**src/rtl/flash_bus_sequencer_pkg.sv**
```systemverilog
// rtl/flash_bus_sequencer_pkg.sv - shared types and widths for the flash bus sequencer
package flash_bus_sequencer_pkg;
  localparam int ADDR_W = 22;
  localparam int DATA_W = 8;

  typedef enum logic [1:0] {IDLE, SETUP, STROBE, HOLD} state_t;
  typedef enum logic {WRITE, READ} grant_t;
endpackage

```
**src/rtl/flash_bus_sequencer_arbiter.sv**
```systemverilog
// rtl/flash_bus_sequencer_arbiter.sv - two-requester round-robin arbiter
module bus_arbiter_rr
  import flash_bus_sequencer_pkg::*;
(
  input  logic clock,
  input  logic reset,
  input  logic req_wr,
  input  logic req_rd,
  input  logic enable,
  input  logic update,
  output logic gnt_wr,
  output logic gnt_rd
);

  grant_t last_grant;

  // On a tie, the requester that did not win last time is favoured.
  always_comb begin
    gnt_wr = enable & req_wr & (~req_rd | (last_grant == READ));
    gnt_rd = enable & req_rd & (~req_wr | (last_grant == WRITE));
  end

  always_ff @(posedge clock or posedge reset) begin
    if (reset) begin
      last_grant <= READ;
    end else if (update) begin
      last_grant <= gnt_wr ? WRITE : READ;
    end
  end

endmodule

```
**src/rtl/flash_bus_sequencer.sv**
```systemverilog
// rtl/flash_bus_sequencer.sv - parallel flash bus sequencer with streaming write and random read ports
module flash_bus_sequencer
  import flash_bus_sequencer_pkg::*;
#(
  parameter logic [ADDR_W-1:0] FRAME_BYTES = 22'd200,
  parameter int T_SETUP = 2,
  parameter int T_PULSE = 3,
  parameter int T_HOLD  = 1
) (
  input  logic              clock,
  input  logic              reset,
  input  logic              start,
  input  logic              wr_valid,
  input  logic [DATA_W-1:0] wr_data,
  output logic              wr_ready,
  input  logic              rd_valid,
  input  logic [ADDR_W-1:0] rd_addr,
  output logic              rd_ready,
  output logic [DATA_W-1:0] rd_data,
  output logic              rd_data_valid,
  output logic              done,
  output logic              busy,
  output logic [ADDR_W-1:0] mem_addr,
  output logic [DATA_W-1:0] mem_dq_out,
  input  logic [DATA_W-1:0] mem_dq_in,
  output logic              mem_dq_oe,
  output logic              mem_ce_n,
  output logic              mem_we_n,
  output logic              mem_oe_n
);

  localparam int CNT_W = 8;

  state_t            state, state_nx;
  logic [CNT_W-1:0]  cnt, cnt_nx;
  grant_t            op;
  logic [ADDR_W-1:0] wr_addr;
  logic              start_pend, apply_start;
  logic              gnt_wr, gnt_rd, accept, read_capture;

  // A pending start takes the whole IDLE cycle, so no grant competes with the address reset.
  assign apply_start  = (state == IDLE) && start_pend;
  assign read_capture = (state == STROBE) && (cnt == '0) && (op == READ);

  bus_arbiter_rr u_arbiter (
    .clock  (clock),
    .reset  (reset),
    .req_wr (wr_valid & ~done),
    .req_rd (rd_valid),
    .enable ((state == IDLE) && !start_pend),
    .update (accept),
    .gnt_wr (gnt_wr),
    .gnt_rd (gnt_rd)
  );

  // Strobes decode straight from the state register so reset releases the bus at once.
  always_comb begin
    state_nx  = state;
    cnt_nx    = cnt;
    wr_ready  = gnt_wr;
    rd_ready  = gnt_rd;
    accept    = gnt_wr | gnt_rd;
    busy      = (state != IDLE);
    mem_ce_n  = 1'b1;
    mem_we_n  = 1'b1;
    mem_oe_n  = 1'b1;
    mem_dq_oe = 1'b0;
    case (state)
      IDLE: begin
        if (accept) begin
          state_nx = SETUP;
          cnt_nx   = CNT_W'(T_SETUP - 1);
        end
      end
      SETUP: begin
        mem_ce_n  = 1'b0;
        mem_dq_oe = (op == WRITE);
        if (cnt == '0) begin
          state_nx = STROBE;
          cnt_nx   = CNT_W'(T_PULSE - 1);
        end else begin
          cnt_nx = cnt - 1'b1;
        end
      end
      STROBE: begin
        mem_ce_n  = 1'b0;
        mem_we_n  = (op != WRITE);
        mem_oe_n  = (op != READ);
        mem_dq_oe = (op == WRITE);
        if (cnt == '0) begin
          state_nx = HOLD;
          cnt_nx   = CNT_W'(T_HOLD - 1);
        end else begin
          cnt_nx = cnt - 1'b1;
        end
      end
      HOLD: begin
        mem_ce_n  = 1'b0;
        mem_dq_oe = (op == WRITE);
        if (cnt == '0) begin
          state_nx = IDLE;
        end else begin
          cnt_nx = cnt - 1'b1;
        end
      end
      default: state_nx = IDLE;
    endcase
  end

  always_ff @(posedge clock or posedge reset) begin
    if (reset) begin
      state         <= IDLE;
      cnt           <= '0;
      op            <= WRITE;
      wr_addr       <= '0;
      start_pend    <= 1'b0;
      done          <= 1'b0;
      mem_addr      <= '0;
      mem_dq_out    <= '0;
      rd_data       <= '0;
      rd_data_valid <= 1'b0;
    end else begin
      state         <= state_nx;
      cnt           <= cnt_nx;
      rd_data_valid <= read_capture;
      if (read_capture) rd_data <= mem_dq_in;
      if (start) begin
        start_pend <= 1'b1;
      end else if (apply_start) begin
        start_pend <= 1'b0;
      end
      if (apply_start) begin
        wr_addr <= '0;
        done    <= 1'b0;
      end
      if (gnt_wr) begin
        op         <= WRITE;
        mem_addr   <= wr_addr;
        mem_dq_out <= wr_data;
        wr_addr    <= wr_addr + 1'b1;
        if (wr_addr + 1'b1 == FRAME_BYTES) done <= 1'b1;
      end else if (gnt_rd) begin
        op       <= READ;
        mem_addr <= rd_addr;
      end
    end
  end

endmodule

```
**config.mk**
```make
export PLATFORM = ihp-sg13g2
export DESIGN_NAME = flash_bus_sequencer
export DESIGN_NICKNAME = d
export VERILOG_FILES = /design/src/rtl/flash_bus_sequencer_pkg.sv /design/src/rtl/flash_bus_sequencer_arbiter.sv /design/src/rtl/flash_bus_sequencer.sv
export SDC_FILE = /design/constraint.sdc
export NUM_CORES = 1
export LEC_CHECK = 0
export ABC_CLOCK_PERIOD_IN_PS = 4300
export BUFFER_PORTS_ARGS = -buffer_cell sg13g2_buf_2
export CAP_MARGIN = 20
export CORE_UTILIZATION = 50
export DETAILED_ROUTE_END_ITERATION = 8
export GPL_ROUTABILITY_DRIVEN = 0
export MAX_ROUTING_LAYER = Metal4
export PLACE_DENSITY = 0.87
export SLEW_MARGIN = 25
export SYNTH_ARGS = -nofsm -noshare
export SYNTH_HDL_FRONTEND = slang
export SYNTH_SLANG_ARGS = --single-unit
```
**constraint.sdc**
```tcl
create_clock -name clock -period 4.3 [get_ports clock]
set_clock_uncertainty 0.1 [all_clocks]
set_input_delay 0.215 -clock clock [delete_from_list [all_inputs] [get_ports clock]]
set_output_delay 0.215 -clock clock [all_outputs]
set_load 0.01 [all_outputs]
```
==> key figures, run 1 <==
Run status
  – Outcome: finished, violations left
  – Violated checks: fanout limit

Setup path
  – Reg2reg path depth: 7
  – CP max stage delay: 270 ps
  – CP Class: flip-flop to output pin
  – Worst EP arrival: 1690 ps
  – Crit path cell chain: nor3_1, o21ai_1, nor2_1, buf_1, buf_1, buf_2
  – Flop2flop setup slack: 2610 ps
  – Critical Path Fanout Max: 8
  – Worst R2R End: wr_addr[11]
  – FF-to-FF Start: state[0]
  – CP required: 3980 ps
  – CP startpoint kind: flip-flop
  – Crit-path slowest cell: nor3_1
  – CP endpoint kind: output pin
  – Most used cell, CP: buf_1

Route
  – Via count: 3,289
  – Drt wl/cell: 25.6 um
  – Metal4 WL: 423 um
  – Metal3 wire length: 5.95 mm
  – Wl on Metal2: 7.33 mm
  – Post-DR vias/cell: 6.14
  – DRT antenna net count: 0
  – DRC Markers: 0
  – Final WL: 13.7 mm
  – Initial drt markers: 215
  – Initial DRT Pass Iterations: 4

Yosys
  – Seq/Total Area, Yosys: 56.0%
  – Yosys cell types: 32
  – Synth Instances: 375
  – Post-Syn Area: 0.00657 sq mm
  – Main synth FF type: dfrbpq_1
  – Share of the synthesized area in the top cell type: 56.0%
  – Syn Area/Cell: 17.5 sq um
  – YS warnings: 1
  – FF+latch count, synth: 75
  – Syn nets: 418
  – Post-synth top area cell: dfrbpq_1
  – Area contributors post-synth: dfrbpq_1, nand2_1, o21ai_1

Timing
  – Relative slew margins: 84.9%
  – Slew @ Worst Pin: 379 ps
  – Tmin final: 2010 ps
  – Final Worst Setup Slack: 2290 ps
  – Final setup viols: 0
  – Max-fanout violation count: 1
  – Max Slew Vio Count: 0
  – Setup TNS: 0 ps
  – Period utilization: 46.6%
  – Hold Fails Final Rpt: 0
  – Fmax achieved: 0.499 GHz
  – Fin Hold WS: 80.7 ps
  – RSZ-0062 raised after global routing: false

Global routing
  – Antenna violations before repair: 0
  – Vias in the first global route: 3,310
  – Total GRT Usage: 11.7%
  – Pin count of the biggest net entering global routing: 17
  – Total grt overflow: 0
  – First-pass GRT wire length: 21.4 mm

CTS
  – Hold_buf cts: 38
  – Sink Count: 75
  – Num CTS Buffers: 17
  – H-tree Lvls: 4
  – # resized after CTS: 0
  – Clock transition at path regs: 30 ps
  – Clock latency on the worst-skew pair: 330 ps
  – CTS Buffer Depth: 2
  – Root Driver: buf_4
  – Post-CTS Setup Bufs: 0
  – CTS tree: done

Floorplanning
  – Chip height: 150 um
  – Core area: 0.0125 sq mm
  – Die area: 0.0224 sq mm
  – Die W: 150 um
  – Row count: 29
  – Number of tapcells: 0
  – Starting Density: 52.4%
  – # IOs: 90

Finish
  – Inserted Diodes: 0
  – Final core utilization: 67.5%
  – Share of cells above drive strength 1: 20.7%
  – Non-Filler Instances: 536
  – Final instance area: 0.00845 sq mm
  – Fin nets: 576
  – Area delta synth->final: 28.7%

Place
  – Dpl ws: 2670 ps
  – Port bufs: 89
  – Placed Cells: 476
  – Post-Place Cell Area: 0.00741 sq mm
  – Detail Placement HPWL: 10.0 mm

Pwr
  – Maximum VDD drop: 4.44 mV
  – Design Power: 2.28 mW
  – Leak: 320 nW
  – Power per standard cell area: 269 mW/mm^2

Run
  – Max cap viols: 0

Hold path
  – Worst hold start: rd_addr[0]
  – Worst hold path type: input pin to flip-flop
  – Worst hold path depth: 3
  – Sink of the worst hold path: mem_addr[0]
[layout by cell type, fill, tap and decap left out, types with 6 or more instances in the layout]
master,count
buf_2,89
dfrbpq_1,75
nand2_1,64
o21ai_1,43
dlygate4sd3_1,38
buf_1,34
a22oi_1,22
nor2_1,18
inv_1,17
mux2_1,17
nand3_1,17
buf_8,16
a21oi_1,13
nand2b_1,10
nor3_1,8
a21o_1,8
and2_1,8
nand4_1,6
[sequential cells by signal, summed over array words and instances, names as in the netlist]
register,cells
wr_addr,22
state,2
start_pend,1
done,1
u_arbiter.last_grant,1
mem_addr,22
rd_data_valid,1
mem_dq_out,8
rd_data,8
cnt,8
op,1
[Yosys cell counts, types with 5 or more instances]
cell / instances
a21o_1: 8
a21oi_1: 13
a22oi_1: 22
and2_1: 8
buf_1: 14
buf_2: 5
dfrbpq_1: 75
inv_1: 12
mux2_1: 17
nand2_1: 64
nand2b_1: 10
nand3_1: 17
nand4_1: 6
nor2_1: 18
nor3_1: 8
nor4_1: 5
o21ai_1: 43
[logic make-up (layout without fill, tap and decap cells)]
group / after synthesis / in the layout / synth area share, %
mux: 18 / 18 / 5.00
xor+xnor: 2 / 2 / 0.442
compound gates: 90 / 90 / 13.8
flops: 75 / 75 / 56.0
buf+inv: 34 / 195 / 4.17
simple gates: 156 / 156 / 20.6
[layout make-up]
| type | count | area [sq um] |
|---|---|---|
| Multi-Input combinational cell | 266 | 2620 |
| Fill cell | 576 | 4070 |
| Sequential cell | 75 | 3670 |
| Clock inverter | 5 | 27.2 |
| Clock buffer | 17 | 392 |
| Inverter | 12 | 65.3 |
| Timing Repair Buffer | 161 | 1670 |
[critical path: cells and delay by family, from the launching register on]
family          cells  cell delay [ps]
compound gates      1               90
buf+inv             3              540
flops               1              220
simple gates        2              510
[layer usage]
layer	vias to the layer above	GRT usage, %	part of all wire [%]
Metal1	1700	-	-
Metal4	0	0	3.1
Metal3	84	12.8	43
Metal2	1505	22.1	54
Metal5	-	-	0
[worst max path at each step]
stage,startpoint,endpoint,slack (ps),cells past startpoint
after floorplan,reset,cnt[0],2470,1
after global placement,wr_addr[1],wr_addr[21],2740,6
after detailed placement,state[0],wr_addr[11],2670,7
after CTS,state[0],rd_ready,2300,6
after global routing,state[0],rd_ready,2100,6
final,state[0],rd_ready,2290,6
[power by group]
part / switching (mW) / internal, mW / total, mW
sequential: 0.0778 / 1.21 / 1.29
combinational: 0.266 / 0.256 / 0.522
clock: 0.182 / 0.284 / 0.466
Power figures use the tool's default switching activity.
==> inputs of run 2 (changes only) <==
--- a/config.mk
+++ b/config.mk
@@ -5,14 +5,14 @@
 export SDC_FILE = /design/constraint.sdc
 export NUM_CORES = 1
 export LEC_CHECK = 0
-export ABC_CLOCK_PERIOD_IN_PS = 4300
+export ABC_CLOCK_PERIOD_IN_PS = 1700
 export BUFFER_PORTS_ARGS = -buffer_cell sg13g2_buf_2
 export CAP_MARGIN = 20
-export CORE_UTILIZATION = 50
+export CORE_UTILIZATION = 49
 export DETAILED_ROUTE_END_ITERATION = 8
 export GPL_ROUTABILITY_DRIVEN = 0
 export MAX_ROUTING_LAYER = Metal4
-export PLACE_DENSITY = 0.87
+export PLACE_DENSITY = 0.89
 export SLEW_MARGIN = 25
 export SYNTH_ARGS = -nofsm -noshare
 export SYNTH_HDL_FRONTEND = slang
==> constraint.sdc (replaced) <==
create_clock -name clock -period 1.7 [get_ports clock]
set_clock_uncertainty 0.1 [all_clocks]
set_input_delay 0.085 -clock clock [delete_from_list [all_inputs] [get_ports clock]]
set_output_delay 0.085 -clock clock [all_outputs]
set_load 0.01 [all_outputs]
==> key figures, run 2 (same netlist as run 1, synthesis figures left out) <==
Run status
  – Outcome: finished, violations left
  – Violated checks: fanout limit

Route
  – DRT antenna net count: 0 (unchanged)
  – Drt wl/cell: 26.3 um (+3.0%)
  – Final WL: 14.4 mm (+4.7%)
  – Via count: 3,337 (+1.5%)
  – DRC Markers: 0 (unchanged)
  – Metal4 WL: 429 um (+1.4%)
  – Metal3 wire length: 6.23 mm (+4.7%)
  – Initial DRT Pass Iterations: 4 (unchanged)
  – Post-DR vias/cell: 6.12 (-0.22%)
  – Wl on Metal2: 7.70 mm (+5.0%)
  – Initial drt markers: 220 (+2.3%)

CTS
  – Clock transition at path regs: 30 ps (about the same)
  – CTS Buffer Depth: 2 (unchanged)
  – Num CTS Buffers: 17 (unchanged)
  – CTS tree: done
  – Sink Count: 75 (unchanged)
  – Root Driver: buf_4
  – Clock latency on the worst-skew pair: 330 ps (about the same)
  – H-tree Lvls: 4 (unchanged)

Global routing
  – Total GRT Usage: 12.2% (+0.50 points)
  – Total grt overflow: 0 (unchanged)
  – First-pass GRT wire length: 22.5 mm (+5.5%)
  – Vias in the first global route: 3,412 (+3.1%)
  – Pin count of the biggest net entering global routing: 17 (unchanged)
  – Antenna violations before repair: 0 (unchanged)

Timing
  – Slew @ Worst Pin: 336 ps (-42.4 ps)
  – Max-fanout violation count: 1 (unchanged)
  – Max Slew Vio Count: 0 (unchanged)
  – RSZ-0062 raised after global routing: false
  – Setup TNS: 0 ps (unchanged)
  – Tmin final: 1540 ps
  – Fmax achieved: 0.651 GHz
  – Period utilization: 90.4%
  – Fin Hold WS: 22.4 ps (-58.3 ps)
  – Hold Fails Final Rpt: 0 (unchanged)
  – Final setup viols: 0 (unchanged)
  – Relative slew margins: 86.6% (+1.7 points)

Floorplanning
  – Die W: 151 um (+0.78%)
  – # IOs: 90 (unchanged)
  – Core area: 0.0131 sq mm (+4.3%)
  – Starting Density: 50.3% (-2.2 points)
  – Die area: 0.0227 sq mm (+1.6%)
  – Chip height: 151 um (+0.78%)
  – Row count: 30 (+3.4%)
  – Number of tapcells: 0 (unchanged)

Finish
  – # fillers: 632 (+9.7%)
  – Register Area: 0.00367 sq mm (unchanged)
  – Multi-input logic area: 0.00263 sq mm (+0.28%)
  – Area delta synth->final: 30.1%
  – Most frequent cells in the layout: buf_2, dfrbpq_1, nand2_1
  – Fin nets: 585 (+1.6%)
  – Inserted Diodes: 0 (unchanged)
  – Biggest regs: mem_addr (22), wr_addr (22)
  – Final core utilization: 65.4% (-2.1 points)
  – Commonest non-fill, non-tap cell in the layout: buf_2
  – Share of cells above drive strength 1: 21.8% (+1.1 points)

Setup path
  – Critical Path Fanout Max: 8 (unchanged)
  – CP max stage delay: 230 ps (-40 ps)
  – Crit path cell chain: nor3_2, nand3_1, inv_2, buf_2, buf_2, buf_2
  – CP required: 1510 ps (-2470 ps)
  – CP Class: flip-flop to output pin
  – Worst EP arrival: 1350 ps (-340 ps)
  – Crit-path slowest cell: dfrbpq_1
  – CP startpoint kind: flip-flop
  – CP endpoint kind: output pin
  – Most used cell, CP: buf_2

Hold path
  – Worst hold path type: input pin to flip-flop

Pwr
  – Leak: 347 nW (+8.4%)
  – Design Power: 5.82 mW (+160%)
  – Power per standard cell area: 681 mW/mm^2 (+150%)
  – Maximum VDD drop: 11.2 mV (+150%)

Place
  – Detail Placement HPWL: 10.7 mm (+6.5%)
  – Port bufs: 89 (unchanged)

Run
  – Max cap viols: 0 (unchanged)
## run 2: changes by cell type in the layout (fill, tap and decap cells not counted)
cell           delta
buf_1             +2
buf_2             +6
dlygate4sd3_1     +1
inv_1             -1
inv_2             +1
nor3_1            -1
nor3_2            +1
## run 2: timing repair
action / 4_1_cts / 5_1_grt
setup buffers: 0 / 1
pin swaps: 0 / 1
endpoints found under the hold margin: 39 / 0
hold buffers: 39 / 0
endpoints found under the setup margin: 2 / 2
gates resized for setup: 1 / 2
## run 2: per-stage QoR
stage               cells  worst slack [ps]  instance area (sq um)
detailed placement    483               185                   7470
CTS                   544              80.4                   8530
global route          545              19.7                   8550
global placement      483               269                   7470
floorplan             375              2.65                   6570
finish                545               163                   8550
## run 2: final timing paths
check	slack, ps	depth (start not counted)	endpoint	from
worst min register to register	210	1	cnt[7]	cnt[7]
worst max register to register	230	7	wr_addr[15]	state[1]
min in group asynchronous	80	3	wr_addr[1]	reset
worst max-delay path	160	6	wr_ready	state[0]
max in group asynchronous	1030	5	mem_dq_out[7]	reset
worst min-delay path	20	5	state[0]	rd_valid
## run 2: worst max-delay path, delay by kind of cell, from the launching register on
kind                   cells  cell delay (ps)
buffers and inverters      4              500
DFF                        1              230
and+or+nand+nor            2              300
## run 2: cell type report
cell class | instances | area share, %
multi-input combinational | 266 | 30.7
sequential | 75 | 43.0
inverter | 12 | 0.786
clock buffer | 17 | 4.59
timing repair buffer | 170 | 20.6
clock inverter | 5 | 0.318
## run 2: report_power, final
part           switching, mW  total, mW  internal, mW
registers              0.207       3.27          3.06
logic                  0.704       1.37         0.661
clock network          0.472       1.19         0.717
## run 2: routing by layer
layer	track usage, %	part of all wire, %
Metal2	22.8	54
Metal3	13.4	43
Metal4	0	3.0
Metal5	-	0
==> inputs of run 3 (changes only) <==
--- a/config.mk
+++ b/config.mk
@@ -6,13 +6,13 @@
 export NUM_CORES = 1
 export LEC_CHECK = 0
 export ABC_CLOCK_PERIOD_IN_PS = 1700
-export BUFFER_PORTS_ARGS = -buffer_cell sg13g2_buf_2
 export CAP_MARGIN = 20
-export CORE_UTILIZATION = 49
+export CORE_UTILIZATION = 50
 export DETAILED_ROUTE_END_ITERATION = 8
+export DONT_BUFFER_PORTS = 1
 export GPL_ROUTABILITY_DRIVEN = 0
 export MAX_ROUTING_LAYER = Metal4
-export PLACE_DENSITY = 0.89
+export PLACE_DENSITY = 0.82
 export SLEW_MARGIN = 25
 export SYNTH_ARGS = -nofsm -noshare
 export SYNTH_HDL_FRONTEND = slang
==> key figures, run 3 (same netlist as run 1, synthesis figures left out) <==
Run status
  – Outcome: finished, violations left
  – Violated checks: fanout limit

CTS
  – CTS tree: done
  – CTS Buffer Depth: 2 (unchanged)
  – Num CTS Buffers: 17 (unchanged)
  – Sink Count: 75 (unchanged)
  – Root Driver: buf_4
  – Clock transition at path regs: 30 ps (about the same)
  – Post-CTS Setup Bufs: 0 (unchanged)
  – H-tree Lvls: 4 (unchanged)
  – Clock latency on the worst-skew pair: 330 ps (about the same)

Finish
  – Biggest regs: mem_addr (22), wr_addr (22)
  – Most frequent cells in the layout: dfrbpq_1, nand2_1, dlygate4sd3_1
  – Share of cells above drive strength 1: 7.13% (-15 points)
  – Fin nets: 503 (-14%)
  – Area delta synth->final: 20.0%
  – Commonest non-fill, non-tap cell in the layout: dfrbpq_1
  – Non-Filler Instances: 463 (-15%)
  – Final core utilization: 62.9% (-2.5 points)
  – Inserted Diodes: 0 (unchanged)
  – # fillers: 592 (-6.3%)

Pwr
  – Leak: 350 nW (+0.90%)
  – Maximum VDD drop: 9.58 mV (-14%)
  – Power per standard cell area: 698 mW/mm^2 (+2.4%)

Timing
  – Final setup viols: 0 (unchanged)
  – Period utilization: 92.3% (+1.9 points)
  – Slew @ Worst Pin: 297 ps (-39.3 ps)
  – Max Slew Vio Count: 0 (unchanged)
  – Setup TNS: 0 ps (unchanged)
  – Tmin final: 1570 ps (+32.9 ps)
  – Relative slew margins: 88.1% (+1.6 points)
  – Max-fanout violation count: 1 (unchanged)
  – RSZ-0062 raised after global routing: false
  – Fmax achieved: 0.637 GHz (-2.1%)
  – Hold Fails Final Rpt: 0 (unchanged)

Place
  – Placed Cells: 397 (-18%)
  – Port bufs: 0 (-100%)
  – Detail Placement HPWL: 9.76 mm (-8.5%)

Route
  – Initial drt markers: 224 (+1.8%)
  – Metal4 WL: 129 um (-70%)
  – DRT antenna net count: 0 (unchanged)
  – Wl on Metal2: 7.27 mm (-5.5%)
  – Post-DR vias/cell: 6.44 (+5.1%)
  – Drt wl/cell: 28.9 um (+9.9%)
  – DRC Markers: 0 (unchanged)
  – Top routing layer used: Metal4
  – Final WL: 13.4 mm (-6.6%)
  – Metal3 wire length: 6.00 mm (-3.7%)
  – Via count: 2,980 (-11%)
  – Initial DRT Pass Iterations: 4 (unchanged)

Floorplanning
  – Die area: 0.0224 sq mm (-1.5%)
  – Number of tapcells: 0 (unchanged)
  – Die W: 150 um (-0.77%)
  – Row count: 29 (-3.3%)
  – Chip height: 150 um (-0.77%)
  – Starting Density: 52.4% (+2.2 points)
  – # IOs: 90 (unchanged)
  – Core area: 0.0125 sq mm (-4.1%)

Setup path
  – CP Class: flip-flop to output pin
  – Worst EP arrival: 1380 ps (+30 ps)
  – CP max stage delay: 230 ps (about the same)
  – CP required: 1510 ps (about the same)
  – Most used cell, CP: buf_8
  – Crit-path slowest cell: dfrbpq_1
  – Critical Path Fanout Max: 7 (-1)
  – CP endpoint kind: output pin
  – CP startpoint kind: flip-flop
  – Crit path cell chain: nor3_1, nand3_1, inv_2, buf_8, buf_8, buf_2, buf_1

Hold path
  – Worst hold path type: input pin to flip-flop

Run
  – Max cap viols: 0 (unchanged)

Global routing
  – Antenna violations before repair: 0 (unchanged)
  – First-pass GRT wire length: 20.7 mm (-8.3%)
  – Total grt overflow: 0 (unchanged)
  – Vias in the first global route: 3,041 (-11%)
  – Total GRT Usage: 11.4% (-0.79 points)
  – Pin count of the biggest net entering global routing: 17 (unchanged)
run 3: final timing paths:
| kind | startpoint | slack [ps] | to | cells after the start |
|---|---|---|---|---|
| hold reg to reg | cnt[3] | 220 | cnt[3] | 1 |
| setup reg to reg | state[0] | 220 | wr_addr[12] | 8 |
| setup / recovery | state[0] | 130 | wr_ready | 7 |
| min in group asynchronous | reset | 270 | op | 2 |
| max in group asynchronous | reset | 700 | mem_addr[10] | 5 |
| hold / removal | wr_valid | 20 | op | 4 |
run 3: cell type report:
type	count	area (sq um)	share of cell area, %
Multi-Input combinational cell	266	2620	33.3
Sequential cell	75	3670	46.6
Clock buffer	17	392	4.97
Inverter	12	67.1	0.852
Timing Repair Buffer	88	1100	14.0
Clock inverter	5	27.2	0.345
run 3: repair_timing:
item | 4_1_cts | 5_1_grt
setup endpoints to repair | 0 | 2
endpoints found under the hold margin | 43 | 1
resized for setup | 0 | 3
hold buffers | 43 | 1
run 3: power breakdown:
part | switching [mW] | internal [mW]
Combinational | 0.480 | 0.442
Clock | 0.457 | 0.717
Sequential | 0.340 | 3.06
Total | 1.28 | 4.22
run 3: through the flow:
stage | power [mW] | hold slack [ps] | setup slack (ps) | area [sq um]
finish | 5.50 | 17.4 | 130 | 7880
global route | 5.74 | 6.53 | 12.5 | 7880
CTS | 5.52 | 35.4 | 66.6 | 7850
detailed placement | 4.27 | 85.0 | 285 | 6730
global placement | 4.22 | 82.3 | 339 | 6730
floorplan | 4.01 | 78.5 | 2.65 | 6570
run 3: metal layers:
metal   track usage [%]  vias to the layer above
Metal2             21.0                     1390
Metal1                -                     1555
Metal4                0                        0
Metal5                -                        -
Metal3             12.9                       35
run 3: worst max-delay path: cells and delay by family (launching register included):
family        cells  cell delay (ps)
buf+inv           5              510
flops             1              230
simple gates      2              310
